[config.mk]
export PLATFORM = ihp-sg13g2
export DESIGN_NAME = keypad_scanner
export DESIGN_NICKNAME = d
export VERILOG_FILES = /design/src/rtl/keypad_pkg.sv /design/src/rtl/col_sync.sv /design/src/rtl/keypad_scanner.sv
export SDC_FILE = /design/constraint.sdc
export NUM_CORES = 1
export LEC_CHECK = 0
export BUFFER_PORTS_ARGS = -buffer_cell sg13g2_buf_2
export CORE_UTILIZATION = 50
export DETAILED_ROUTE_END_ITERATION = 7
export PLACE_DENSITY = 0.75
export SETUP_SLACK_MARGIN = 0.2
export SLEW_MARGIN = 0
export SYNTH_ARGS = -nofsm -noshare
export SYNTH_HDL_FRONTEND = slang
export SYNTH_HIERARCHICAL = 1
export SYNTH_SLANG_ARGS = --single-unit
[constraint.sdc]
create_clock -name clk -period 1.4 [get_ports clk]
set_clock_uncertainty 0.1 [all_clocks]
set_input_delay 0.28 -clock clk [delete_from_list [all_inputs] [get_ports clk]]
set_output_delay 0.28 -clock clk [all_outputs]
set_load 0.01 [all_outputs]
[src/rtl/keypad_pkg.sv]
// Shared types and helpers for the 4x3 matrix keypad scanner.
package keypad_pkg;

    typedef enum logic [1:0] {
        SCAN       = 2'd0,
        DEBOUNCE   = 2'd1,
        PRESSED    = 2'd2,
        RELEASE_DB = 2'd3
    } state_t;

    localparam logic [3:0] KEY_NONE = 4'd0;
    localparam int         ROWS     = 4;
    localparam int         COLS     = 3;

    // Row-major numbering starting at 1, so 0 stays free for "no key".
    function automatic logic [3:0] key_code(input logic [1:0] row, input logic [1:0] col);
        return {2'b00, row} * 4'd3 + {2'b00, col} + 4'd1;
    endfunction

endpackage

[src/rtl/col_sync.sv]
// Two-flop synchronizer; resets to all-ones so idle pulled-up lines read as released.
module col_sync #(
    parameter int WIDTH = 3
) (
    input  logic             clk,
    input  logic             reset,
    input  logic [WIDTH-1:0] raw,
    output logic [WIDTH-1:0] synced
);

    logic [WIDTH-1:0] meta;

    always_ff @(posedge clk or negedge reset) begin
        if (!reset) begin
            meta   <= '1;
            synced <= '1;
        end else begin
            meta   <= raw;
            synced <= meta;
        end
    end

endmodule

[src/rtl/keypad_scanner.sv]
// Row-strobing 4x3 keypad scanner with press/release debounce; presents a held
// key code (0 = none) plus a one-cycle key_valid pulse per accepted press.
module keypad_scanner
    import keypad_pkg::*;
#(
    parameter int SCAN_DIV     = 1000,
    parameter int DEBOUNCE_CNT = 500000
) (
    input  logic            clk,
    input  logic            reset,
    input  logic [COLS-1:0] col_sense,
    output logic [ROWS-1:0] row_drive,
    output logic [3:0]      keypad,
    output logic            key_valid,
    output logic            key_held
);

    localparam int SW = $clog2(SCAN_DIV);
    localparam int DW = $clog2(DEBOUNCE_CNT + 1);
    localparam logic [SW-1:0] SCAN_LAST = SW'(SCAN_DIV - 1);
    localparam logic [DW-1:0] DEB_DONE  = DW'(DEBOUNCE_CNT);

    state_t          state;
    logic [1:0]      row;
    logic [1:0]      col;
    logic [SW-1:0]   scan_cnt;
    logic [DW-1:0]   deb_cnt;
    logic [COLS-1:0] cs;
    logic [3:0]      cs_ext;
    logic            col_open;

    col_sync #(.WIDTH(COLS)) u_col_sync (
        .clk    (clk),
        .reset  (reset),
        .raw    (col_sense),
        .synced (cs)
    );

    function automatic logic [1:0] first_low(input logic [COLS-1:0] c);
        if (!c[0])      return 2'd0;
        else if (!c[1]) return 2'd1;
        else            return 2'd2;
    endfunction

    assign row_drive = ~(4'b0001 << row);
    // Padding bit keeps the latched-column lookup in range for any 2-bit index.
    assign cs_ext    = {1'b1, cs};
    assign col_open  = cs_ext[col];

    always_ff @(posedge clk or negedge reset) begin
        if (!reset) begin
            state     <= SCAN;
            row       <= 2'd0;
            col       <= 2'd0;
            scan_cnt  <= '0;
            deb_cnt   <= '0;
            keypad    <= KEY_NONE;
            key_valid <= 1'b0;
            key_held  <= 1'b0;
        end else begin
            key_valid <= 1'b0;
            case (state)
                SCAN: begin
                    // Columns are only trusted at the end of the slot, after settling.
                    if (scan_cnt == SCAN_LAST) begin
                        scan_cnt <= '0;
                        if (cs != 3'b111) begin
                            col     <= first_low(cs);
                            deb_cnt <= '0;
                            state   <= DEBOUNCE;
                        end else begin
                            row <= row + 2'd1;
                        end
                    end else begin
                        scan_cnt <= scan_cnt + SW'(1);
                    end
                end
                DEBOUNCE: begin
                    if (col_open) begin
                        state    <= SCAN;
                        row      <= row + 2'd1;
                        scan_cnt <= '0;
                        deb_cnt  <= '0;
                    end else if (deb_cnt == DEB_DONE) begin
                        state     <= PRESSED;
                        deb_cnt   <= '0;
                        keypad    <= key_code(row, col);
                        key_valid <= 1'b1;
                        key_held  <= 1'b1;
                    end else begin
                        deb_cnt <= deb_cnt + DW'(1);
                    end
                end
                PRESSED: begin
                    if (col_open) begin
                        state   <= RELEASE_DB;
                        deb_cnt <= '0;
                    end
                end
                RELEASE_DB: begin
                    // A re-close during release bounce resumes the held key silently.
                    if (!col_open) begin
                        state   <= PRESSED;
                        deb_cnt <= '0;
                    end else if (deb_cnt == DEB_DONE) begin
                        state    <= SCAN;
                        row      <= 2'd0;
                        scan_cnt <= '0;
                        deb_cnt  <= '0;
                        keypad   <= KEY_NONE;
                        key_held <= 1'b0;
                    end else begin
                        deb_cnt <= deb_cnt + DW'(1);
                    end
                end
                default: state <= SCAN;
            endcase
        end
    end

endmodule

* After elaboration in Yosys (flattened, before gate mapping)
Cells that the tools add are included.
** Cells by class
- $add $sub $neg :: 5
- $mul :: 1
- Order comparisons :: 1
- Equal/unequal tests :: 17
- Shift-type cells :: 1
- Mux-type cells :: 42
- Bitwise gates (word level) :: 1
- Reduce and logical (&&, ||, !) cells :: 9
** Operators by type and width (number)
- $mux W19 :: 6
- $pmux W19 S4 :: 1
- $mux W10 :: 4
- $pmux W10 S3 :: 1
- $mux W2 :: 13
- $add A19 B1 Y19 const B :: 1
- $eq A19 B19 Y1 const B :: 1
- $ne A2 B2 Y1 const B :: 9
- $mux W4 :: 4
- $add A10 B1 Y10 const B :: 1
- $eq A10 B10 Y1 const B :: 1
- $reduce_and A5 Y1 :: 2
- $ne A3 B3 Y1 const B :: 3
- $mux W1 :: 8
- $pmux W2 S4 :: 1
- $pmux W4 S2 :: 1
- $pmux W2 S3 :: 1
- $reduce_and A3 Y1 :: 2
- $reduce_and A6 Y1 :: 1
- $add A4 B1 Y4 const B :: 1
- $add A4 B2 Y4 :: 1
- $eq A2 B2 Y1 const B :: 2
- $mul A2 B2 Y4 const B :: 1
- $not A4 Y4 :: 1
- 10 further kinds :: 10
** Word-level totals
- Register bits after elaboration :: 47
- Bits of input ports :: 5
- Output and inout port bits :: 10
- Word-level logic and storage cells :: 87

* Logic depth before layout (Yosys ltp)
Gate-level depths: netlist (run 1).
- Depth in word-level cells :: 6
- Mapped depth :: 8
- Mapped depth without buffers :: 6

* By module
The synthesis (run 1) kept the hierarchy.
** By module, submodules not included
- keypad_scanner :: times used 1, cells an instance 313, area each 4684.4 um^2, sequential area each 2008.5 um^2
- col_sync :: times used 1, cells an instance 12, area each 337.5 um^2, sequential area each 293.9 um^2

* Worst setup path after synthesis (run 1)
Ideal clock, no wire load.
- Path type :: reg2reg
- Start :: register col[1]
- End :: register deb_cnt[9]
- Library setup time :: 0.117 ns
- Data arrival time :: 1.161 ns
- Required time :: 1.183 ns
- Path slack :: 0.022 ns
- Cell stages (with the launch flop) :: 9
- Buffers on the path :: 3
- Clock period less this slack :: 1.378 ns
- Path through :: dfrbpq_1 -> buf_16 -> mux2_1 -> mux2_2 -> a221oi_1 -> buf_4 -> buf_8 -> a21o_1 -> a21o_1
** On the way
- Longest elaborated chain between the ends :: 4
- Elaborated cells on any way between the ends :: 7
- Classes of those cells :: eq/ne (1); mux (5); reduce/logical (1)
** Ends and longest elaborated chain
- start: declaration :: line keypad_scanner.sv:25 : logic [1:0] col;
- start signal: assignment :: line keypad_scanner.sv:68 : col <= first_low(cs);
- $bmux W1 S2 * :: line keypad_scanner.sv:48 : assign col_open = cs_ext[col];
- $mux W1 (implied by the code) * :: line keypad_scanner.sv:48
- $mux W19, or another cell as far along :: line keypad_scanner.sv:102 : if (!col_open) begin
- $pmux W19 S4 / $reduce_and A3 Y1 (equally long branches)
- end signal: assignment :: line keypad_scanner.sv:91 : deb_cnt <= deb_cnt + DW'(1);
- end signal: assignment :: line keypad_scanner.sv:113 : deb_cnt <= deb_cnt + DW'(1);
- end: declaration :: line keypad_scanner.sv:27 : logic [DW-1:0] deb_cnt;
Mark *: on every way between the ends. The rest lies on a longest branch, timed or not. The select of a mux whose other input is x is not followed.
A chain may end at the register's enable or synchronous reset.

* Final worst setup path (run 1)
- Start :: register col[1]
- End :: register deb_cnt[14]
Same word-level chain as after synthesis.

==> impl_metrics.json, run 1 <==
{
  "netlist_instances": 325,
  "gp_congestion": 0.466,
  "synth.cell_area_mm2": 0.00502,
  "hold_class": "in -> reg",
  "status": "completed",
  "numCtsBuffers": 9,
  "wire_per_inst_um": 22.5,
  "fmax_mhz": 735,
  "yosys_warnings": 4,
  "fp-row-count": 26,
  "ys_types": 38,
  "hp-start": "col_sense[1]",
  "synthTopCellsByArea": "dfrbpq_1 46%, nand3_1 4.9%, o21ai_1 4.5%",
  "cp_cell_sequence": "mux2_2, mux2_2, a221oi_1, buf_4, buf_8, a21o_1, a21o_1",
  "antenna_found_initial": 0,
  "rsz0062_at_grt": "yes",
  "start_util_pct": 51.2,
  "crit_path_end_kind": "flop",
  "power_mw": 2.43,
  "setup.worst_path.class": "reg -> reg",
  "clock_path_buffers": 2,
  "synth_fp_nets": 330,
  "dpl_cell_area_mm2": 0.00541,
  "finalCriticalPeriod_ps": 1360,
  "p_leak_nw": 270,
  "ant_nets": 0,
  "grt_use_metal2_pct": 19.3,
  "ys_seq_area_share_pct": 45.8,
  "routed_via_density": 6.59,
  "synthTopCellsByCount": "47 x dfrbpq_1, 29 x inv_1, 27 x nand2_1, 27 x nand3_1, 25 x o21ai_1",
  "grt.metal3_usage_pct": 10.6,
  "power.density_mw_per_mm2": 403,
  "path_max_fanout": 8,
  "clk_latency_ps": 240,
  "firstDrtPassIters": 4,
  "synth_top_cell_by_area": "dfrbpq_1",
  "overflow": 0,
  "vias": 2734,
  "critPathMaxStageDelay_ps": 210,
  "h-tree-depth": 3,
  "die-width_um": 135,
  "grt_pass1_wl_um": 15000,
  "fillers": 512,
  "required_ps": 1420,
  "worst_pin_slew_ps": 245,
  "taps": 0,
  "tns_ps": 0,
  "slew_violations": 0,
  "grt_use_metal4_pct": 0.0259,
  "dieArea_mm2": 0.0183,
  "io_buffers": 14,
  "drc_errors": 0,
  "hold_violations": 0,
  "ys_ff_latch": 47,
  "clk_pin_slew_ps": 50,
  "fin_crit_sh_pct": 97.2,
  "final_area_mm2": 0.00605,
  "fin_cells": 415,
  "reg2reg_from": "col[1]",
  "nets": 415,
  "cp_top_family": "multiplexers",
  "drive_above_1_share_pct": 25.8,
  "crit_buf_inv": 2,
  "yosysMostFrequentCell": "dfrbpq_1",
  "grt_use_total_pct": 7.23,
  "cts_tree": "built",
  "ios": 15,
  "routed_wl_um": 9330,
  "busiest_layer": "Metal2",
  "cts_root_buf": "buf_4",
  "synthToLayoutAreaGrowth_pct": 20.4,
  "ir_worst_vdd_mv": 5.05,
  "drv_fanout": 0,
  "die_y_um": 135,
  "grt_max_degree": 9,
  "crit_arrival_ps": 1380,
  "dp_hpwl_um": 6490,
  "cap_violations": 0,
  "start_kind": "flop",
  "worst_path_max_delay_cell": "dfrbpq_2",
  "synthFlopType": "dfrbpq_1",
  "cts_sinks": 47,
  "syn_area_per_cell_um2": 15.5,
  "place_inst": 376,
  "core-area_mm2": 0.00981,
  "grt_pass1_vias": 2561,
  "final-setup-viol-count": 0,
  "n_antenna_cell": 0,
  "relSlewSlack_pct": 90.2,
  "startpoint": "col[1]",
  "netlist.area_leader.share_pct": 45.8,
  "first_iter_violations": 216
}
[where the power goes]
group          total, mW  internal [mW]  switching (mW)
Combinational     0.0411         0.0128          0.0283
Sequential          1.80           1.80         0.00142
Clock              0.590          0.287           0.304
Total               2.43           2.10           0.333
[sequential cells by signal, summed over array words and instances (netlist names)]
register	flops
u_col_sync/synced	3
scan_cnt	10
deb_cnt	19
keypad	4
state	2
u_col_sync/meta	3
col	2
row	2
key_valid	1
key_held	1
[metal layers]
metal   wire (um)  vias to the layer above
Metal5         10                        -
Metal2       4950                     1259
Metal3       3900                      102
Metal4        469                        8
Metal1          -                     1365
[repair_timing]
item	in CTS	in global routing
resized for setup	35	27
setup endpoints to repair	43	43
setup buffers	14	9
pin swaps	10	24
hold buffers	0	0
[through the flow]
stage	util, %	setup WS [ps]	hold slack (ps)
final	61.6	39.3	51.1
after global routing	61.6	-23.8	11.2
after CTS	59.5	64.4	35.6
after detailed placement	55.1	8.61	85.9
after global placement	55.1	21.1	85.7
after floorplan	-	61.4	83.6
[placed cells by master, fill, tap and decap left out, types with 3 or more instances in the layout]
| cell | count |
|---|---|
| nor4_2 | 9 |
| a21oi_2 | 6 |
| inv_2 | 8 |
| or4_1 | 5 |
| buf_2 | 29 |
| inv_1 | 28 |
| a21o_1 | 16 |
| a221oi_1 | 3 |
| nor2_1 | 11 |
| nor3_1 | 12 |
| buf_1 | 53 |
| nand4_1 | 18 |
| nand2b_1 | 9 |
| a21oi_1 | 12 |
| nand2_2 | 7 |
| dfrbpq_2 | 14 |
| o21ai_1 | 25 |
| nand2_1 | 21 |
| buf_8 | 8 |
| nand3b_1 | 3 |
| buf_4 | 16 |
| dfrbpq_1 | 33 |
| nand3_1 | 27 |
| a22oi_1 | 11 |
| or2_1 | 10 |
[worst reg2reg max path, stage by stage, from the launching register on]
cell      delay [ps]
dfrbpq_2         210
mux2_2           200
mux2_2           150
a221oi_1         150
buf_4            170
buf_8            100
a21o_1            70
a21o_1           100
[logic make-up after synthesis]
group,share of synthesized area [%]
buf+inv,8.92
xor+xnor,0.867
flops,45.8
mux,0.759
simple gates,28.5
compound gates,15.1
[final timing paths]
| path | endpoint | slack, ps | depth (start not counted) |
|---|---|---|---|
| max | deb_cnt[14] | 40 | 7 |
| min | u_col_sync/meta[1] | 50 | 2 |
| max reg2reg | deb_cnt[14] | 40 | 7 |
| min reg2reg | u_col_sync/synced[2] | 90 | 0 |
| max in group asynchronous | scan_cnt[6] | 700 | 2 |
| min in group asynchronous | state[1] | 290 | 2 |
[cell type report]
class | count | area (um2) | area share [%]
clock inverter | 1 | 5.44 | 0.0900
inverter | 35 | 205 | 3.39
timing repair buffer | 92 | 940 | 15.5
sequential | 47 | 2330 | 38.5
multi-input combinational | 225 | 2400 | 39.6
clock buffer | 15 | 174 | 2.88
Note: power is estimated with default switching activity, not from simulation.
==> run 2: changes to the inputs <==
SETUP_SLACK_MARGIN = 0.05   (was 0.2)
==> run 2 against run 1 <==
The flow now finishes with violations (negative setup slack). Power rose by 0.20%. Clock-buffer cell count is the same. Cell count fell by 1.9%. Maximum frequency is 3.2% lower. Clock power is 0.8% higher. Sequential share of layout area is 1.5 points higher. Sequential power hardly changed. Critical path depth did not move. Critical path type unchanged.
==> impl_metrics.json, run 2 (synthesis results as in run 1) <==
{
  "slew_violations": 0,
  "largest-register": "deb_cnt",
  "fp-row-count": 26,
  "intPower_mw": 2.10,
  "cts_tree": "built",
  "die_y_um": 135,
  "start_kind": "flop",
  "p_comb_share_pct": 1.7,
  "wire_per_inst_um": 21.3,
  "dieArea_mm2": 0.0183,
  "hold_violations": 0,
  "dp_hpwl_um": 6310,
  "setup.worst_path.class": "reg -> reg",
  "h-tree-depth": 3,
  "final_cell_mix": "49 x buf_1, 37 x dfrbpq_1, 32 x buf_2",
  "holdWs_ps": 54.0,
  "worst_pin_slew_ps": 199,
  "cp_cell_sequence": "mux2_1, and4_2, or4_1, buf_2, buf_2, a21o_1, a21o_1",
  "ant_nets": 0,
  "crit_arrival_ps": 1430,
  "synthToLayoutAreaGrowth_pct": 15.5,
  "final_common_cell": "buf_1",
  "cts_sinks": 47,
  "switchingPower_mw": 0.336,
  "rsz0062_at_grt": "yes",
  "path_max_fanout": 5,
  "start_util_pct": 51.2,
  "nets": 407,
  "io_buffers": 14,
  "taps": 0,
  "grt_use_total_pct": 6.65,
  "dpl_cell_area_mm2": 0.00532,
  "clock_path_buffers": 2,
  "cts_root_buf": "buf_4",
  "p_seq_share_pct": 73.9,
  "die-width_um": 135,
  "required_ps": 1420,
  "r2r_slack_ps": -6,
  "largest_reg_flops": 19,
  "drv_fanout": 0,
  "worst_slack_ps": -5.69,
  "cp_top_family": "simple AND/OR/NAND/NOR gates",
  "relSlewSlack_pct": 92.1,
  "ios": 15,
  "reg_top3": "deb_cnt: 19 flops, scan_cnt: 10 flops, keypad: 4 flops",
  "final-setup-viol-count": 2,
  "crit_buf_inv": 2,
  "firstDrtPassIters": 4,
  "first_iter_violations": 214,
  "clkPwrFrac_pct": 24.4,
  "drive_above_1_share_pct": 20.6,
  "numCtsBuffers": 9,
  "fin_crit_sh_pct": 100,
  "crit_path_end_kind": "flop",
  "tns_ps": -5.72,
  "gp_congestion": 0.461,
  "cap_violations": 0,
  "core-area_mm2": 0.00981,
  "ir_worst_vdd_mv": 12.2,
  "place_ws_ps": -26.2,
  "clk_pin_slew_ps": 50,
  "fin_cells": 407,
  "clk_latency_ps": 230,
  "status": "finished with violations",
  "routed_via_density": 6.35,
  "hold_class": "in -> reg",
  "place_inst": 373,
  "cts-hold-fix-buffers": 0,
  "final_area_mm2": 0.00580,
  "failed_checks": "negative setup slack",
  "power.density_mw_per_mm2": 421,
  "n_antenna_cell": 0,
  "grt_pass1_vias": 2445,
  "vias": 2583,
  "grt_max_degree": 9,
  "routed_wl_um": 8650,
  "worst_path_max_delay_cell": "or4_1",
  "fillers": 519,
  "critPathMaxStageDelay_ps": 240,
  "antenna_found_initial": 0,
  "fmax_mhz": 711,
  "grt_pass1_wl_um": 14100,
  "overflow": 0,
  "p_sw_share_pct": 13.8,
  "p_leak_nw": 280,
  "drc_errors": 0,
  "finalCriticalPeriod_ps": 1410
}
==> run 2: cell types whose count changed in the layout (fill, tap and decap cells not counted), sizes merged <==
cell,before,now
buf,107,99
==> run 2: layout make-up <==
type	instances	area [um2]	share of cell area (%)
flip-flops and latches	47	2320	40.0
multi-input cells	225	2320	40.0
repair buffers	84	778	13.4
inverters	35	201	3.47
clock buffers	15	174	3.00
clock inverters	1	5.44	0.0939
==> run 2: routing by layer <==
metal / routed length [um] / share of wire [%] / track usage (%) / vias to the layer above
Metal5: 0 / 0 / 0 / -
Metal4: 396 / 4.6 / 0.0517 / 0
Metal3: 3830 / 44 / 10.3 / 67
Metal2: 4420 / 51 / 17.0 / 1167
Metal1: - / - / - / 1349
==> run 2: what timing repair did <==
item	in CTS	in global routing
pin swaps	4	20
setup buffers	6	13
setup endpoints to repair	23	40
resized for setup	12	28
==> run 2: power groups by stage <==
stage	combinational (mW)	sequential (mW)	clock, mW
final	0.0420	1.80	0.595
after CTS	0.0418	1.80	0.606
after global routing	0.0470	1.80	0.663
after floorplan	0.00962	1.83	0
after detailed placement	0.0416	1.83	0
after global placement	0.0412	1.83	0
==> run 2: final timing paths <==
check | cells after the start | end | from
worst max-delay path | 7 | deb_cnt[6] | col[1]
worst min-delay path | 2 | u_col_sync/meta[0] | col_sense[0]
worst max register to register | 7 | deb_cnt[6] | col[1]
worst min register to register | 0 | u_col_sync/synced[0] | u_col_sync/meta[0]
max in group asynchronous | 3 | state[1] | reset
min in group asynchronous | 1 | deb_cnt[3] | reset
==> run 2: through the flow <==
step                      total power, mW  util (%)
after CTS                            2.45      57.0
final                                2.44      59.1
after global placement               1.87      54.2
after global routing                 2.51      59.1
after detailed placement             1.87      54.2
after floorplan                      1.84         -
==> run 3: changes to the inputs <==
CORE_UTILIZATION = 40   (was 50)
PLACE_DENSITY = 0.62   (was 0.75)
==> run 3 against run 2 <==
The run now ends clean. Maximum frequency grew 3.0%. Utilization down 9.6 points. Die area is 18% higher. Register-to-register slack better by 40 ps. Global-route usage decreased by 0.89 points. Sequential share of layout area is 1.5 points lower. Power is 0.31% higher. Sequential cell count did not move. Cell count rose by 3.7%. Non-clock buffer count grew 15. Highest routed layer unchanged.
==> impl_metrics.json, run 3 (synthesis results as in run 1) <==
{
  "status": "completed",
  "ir_worst_vdd_mv": 4.86,
  "cts_root_buf": "buf_4",
  "numCtsBuffers": 9,
  "drive_above_1_share_pct": 22.5,
  "cts_sinks": 47,
  "dp_hpwl_um": 6590,
  "ios": 15,
  "gp_congestion": 0.453,
  "wl_metal4_um": 270,
  "worst_path_max_delay_cell": "or4_1",
  "final_common_cell": "buf_1",
  "final-setup-viol-count": 0,
  "antenna_found_initial": 0,
  "fp-row-count": 29,
  "start_util_pct": 41.1,
  "holdWs_ps": 46.2,
  "firstDrtPassIters": 6,
  "place_ws_ps": 2.24,
  "grt_use_total_pct": 5.75,
  "worst_pin_slew_ps": 235,
  "synthToLayoutAreaGrowth_pct": 20.2,
  "crit_path_end_kind": "flop",
  "cp_common_cell": "a21o_1",
  "cp_cell_sequence": "mux2_1, and4_2, or4_1, buf_2, a21o_1, a21o_1",
  "wire_per_inst_um": 21.8,
  "nets": 422,
  "p_leak_nw": 414,
  "largest-register": "deb_cnt",
  "ant_nets": 0,
  "cp_top_family": "simple AND/OR/NAND/NOR gates",
  "clock_path_buffers": 2,
  "tns_ps": 0,
  "io_buffers": 14,
  "final_area_mm2": 0.00604,
  "finalCriticalPeriod_ps": 1370,
  "drc_errors": 0,
  "fin_crit_sh_pct": 97.5,
  "dr_wl_metal3_um": 3930,
  "rsz0062_at_grt": "yes",
  "dpl_cell_area_mm2": 0.00540,
  "fmax_mhz": 732,
  "die-width_um": 147,
  "routed_wl_um": 9210,
  "cts-hold-fix-buffers": 0,
  "clk_latency_ps": 230,
  "critPathMaxStageDelay_ps": 280,
  "start_kind": "flop",
  "drv_fanout": 0,
  "core-area_mm2": 0.0122,
  "taps": 0,
  "required_ps": 1420,
  "slew_violations": 0,
  "relSlewSlack_pct": 90.6,
  "reg_top3": "deb_cnt: 19 flops, scan_cnt: 10 flops, keypad: 4 flops",
  "wl_metal2_um": 5000,
  "routed_via_density": 6.23,
  "first_iter_violations": 185,
  "crit_arrival_ps": 1390,
  "die_y_um": 147,
  "cts_tree": "built",
  "dieArea_mm2": 0.0216,
  "h-tree-depth": 3,
  "crit_buf_inv": 1,
  "r2r_slack_ps": 30,
  "hold_class": "in -> reg",
  "largest_reg_flops": 19,
  "clk_pin_slew_ps": 50,
  "power_mw": 2.45,
  "hold_violations": 0,
  "grt_pass1_wl_um": 14500,
  "path_max_fanout": 6,
  "final_cell_mix": "63 x buf_1, 33 x dfrbpq_1, 29 x inv_1, 29 x buf_2, 27 x nand3_1",
  "setup.worst_path.class": "reg -> reg",
  "n_antenna_cell": 0,
  "power.density_mw_per_mm2": 405,
  "vias": 2630,
  "overflow": 0,
  "grt_pass1_vias": 2501,
  "worst_slack_ps": 34.8,
  "grt_max_degree": 9,
  "cap_violations": 0
}
[run 3: cell count changes in the layout (fill, tap and decap cells not counted), moves of 2 or more]
cell,previous run,this run
dfrbpq_2,10,14
buf_1,49,63
buf_4,13,15
dfrbpq_1,37,33
buf_2,32,29
nor4_2,6,8
a21oi_1,16,14
a21oi_2,2,4
buf_16,0,2
nor4_1,4,2
[run 3: what timing repair did]
action                     CTS  global route
setup buffers                8            17
pin swaps                    6            26
setup endpoints to repair   24            41
gates resized for setup     12            42
[run 3: power breakdown]
part	switching (mW)	internal, mW	total [mW]
sequential	0.00137	1.80	1.80
clock	0.313	0.287	0.600
combinational	0.0282	0.0149	0.0432
total	0.343	2.10	2.45
[run 3: per-stage QoR]
step | instances | util (%)
floorplan | 325 | -
global placement | 382 | 44.3
detailed placement | 382 | 44.3
CTS | 406 | 46.8
global route | 422 | 49.5
finish | 422 | 49.5
[run 3: final cells by class]
class	instances	area [um2]
clock buffer	15	174
clock inverter	1	5.44
fill	715	6170
inverter	35	203
multi-input combinational	225	2360
sequential	47	2330
timing repair buffer	99	973
[run 3: metal layers]
metal	GRT usage, %	part of all wire (%)
Metal3	8.69	43
Metal5	0	0
Metal2	15.1	54
Metal4	0	2.9
[run 3: worst paths after layout]
check / start / to / cells after the start
worst max-delay path: col[1] / deb_cnt[9] / 6
worst min register to register: u_col_sync/meta[1] / u_col_sync/synced[1] / 0
worst max register to register: col[1] / deb_cnt[9] / 6
max in group asynchronous: reset / deb_cnt[9] / 3
worst min-delay path: col_sense[2] / u_col_sync/meta[2] / 2
min in group asynchronous: reset / deb_cnt[12] / 1
[run 3: worst reg2reg max path: cells and delay by family, from the launching register on]
family                 cells  stage delay, ps
DFF                        1             200
AOI/OAI and AO/OA          2             230
buffers and inverters      1             140
muxes                      1             180
and+or+nand+nor            2             410
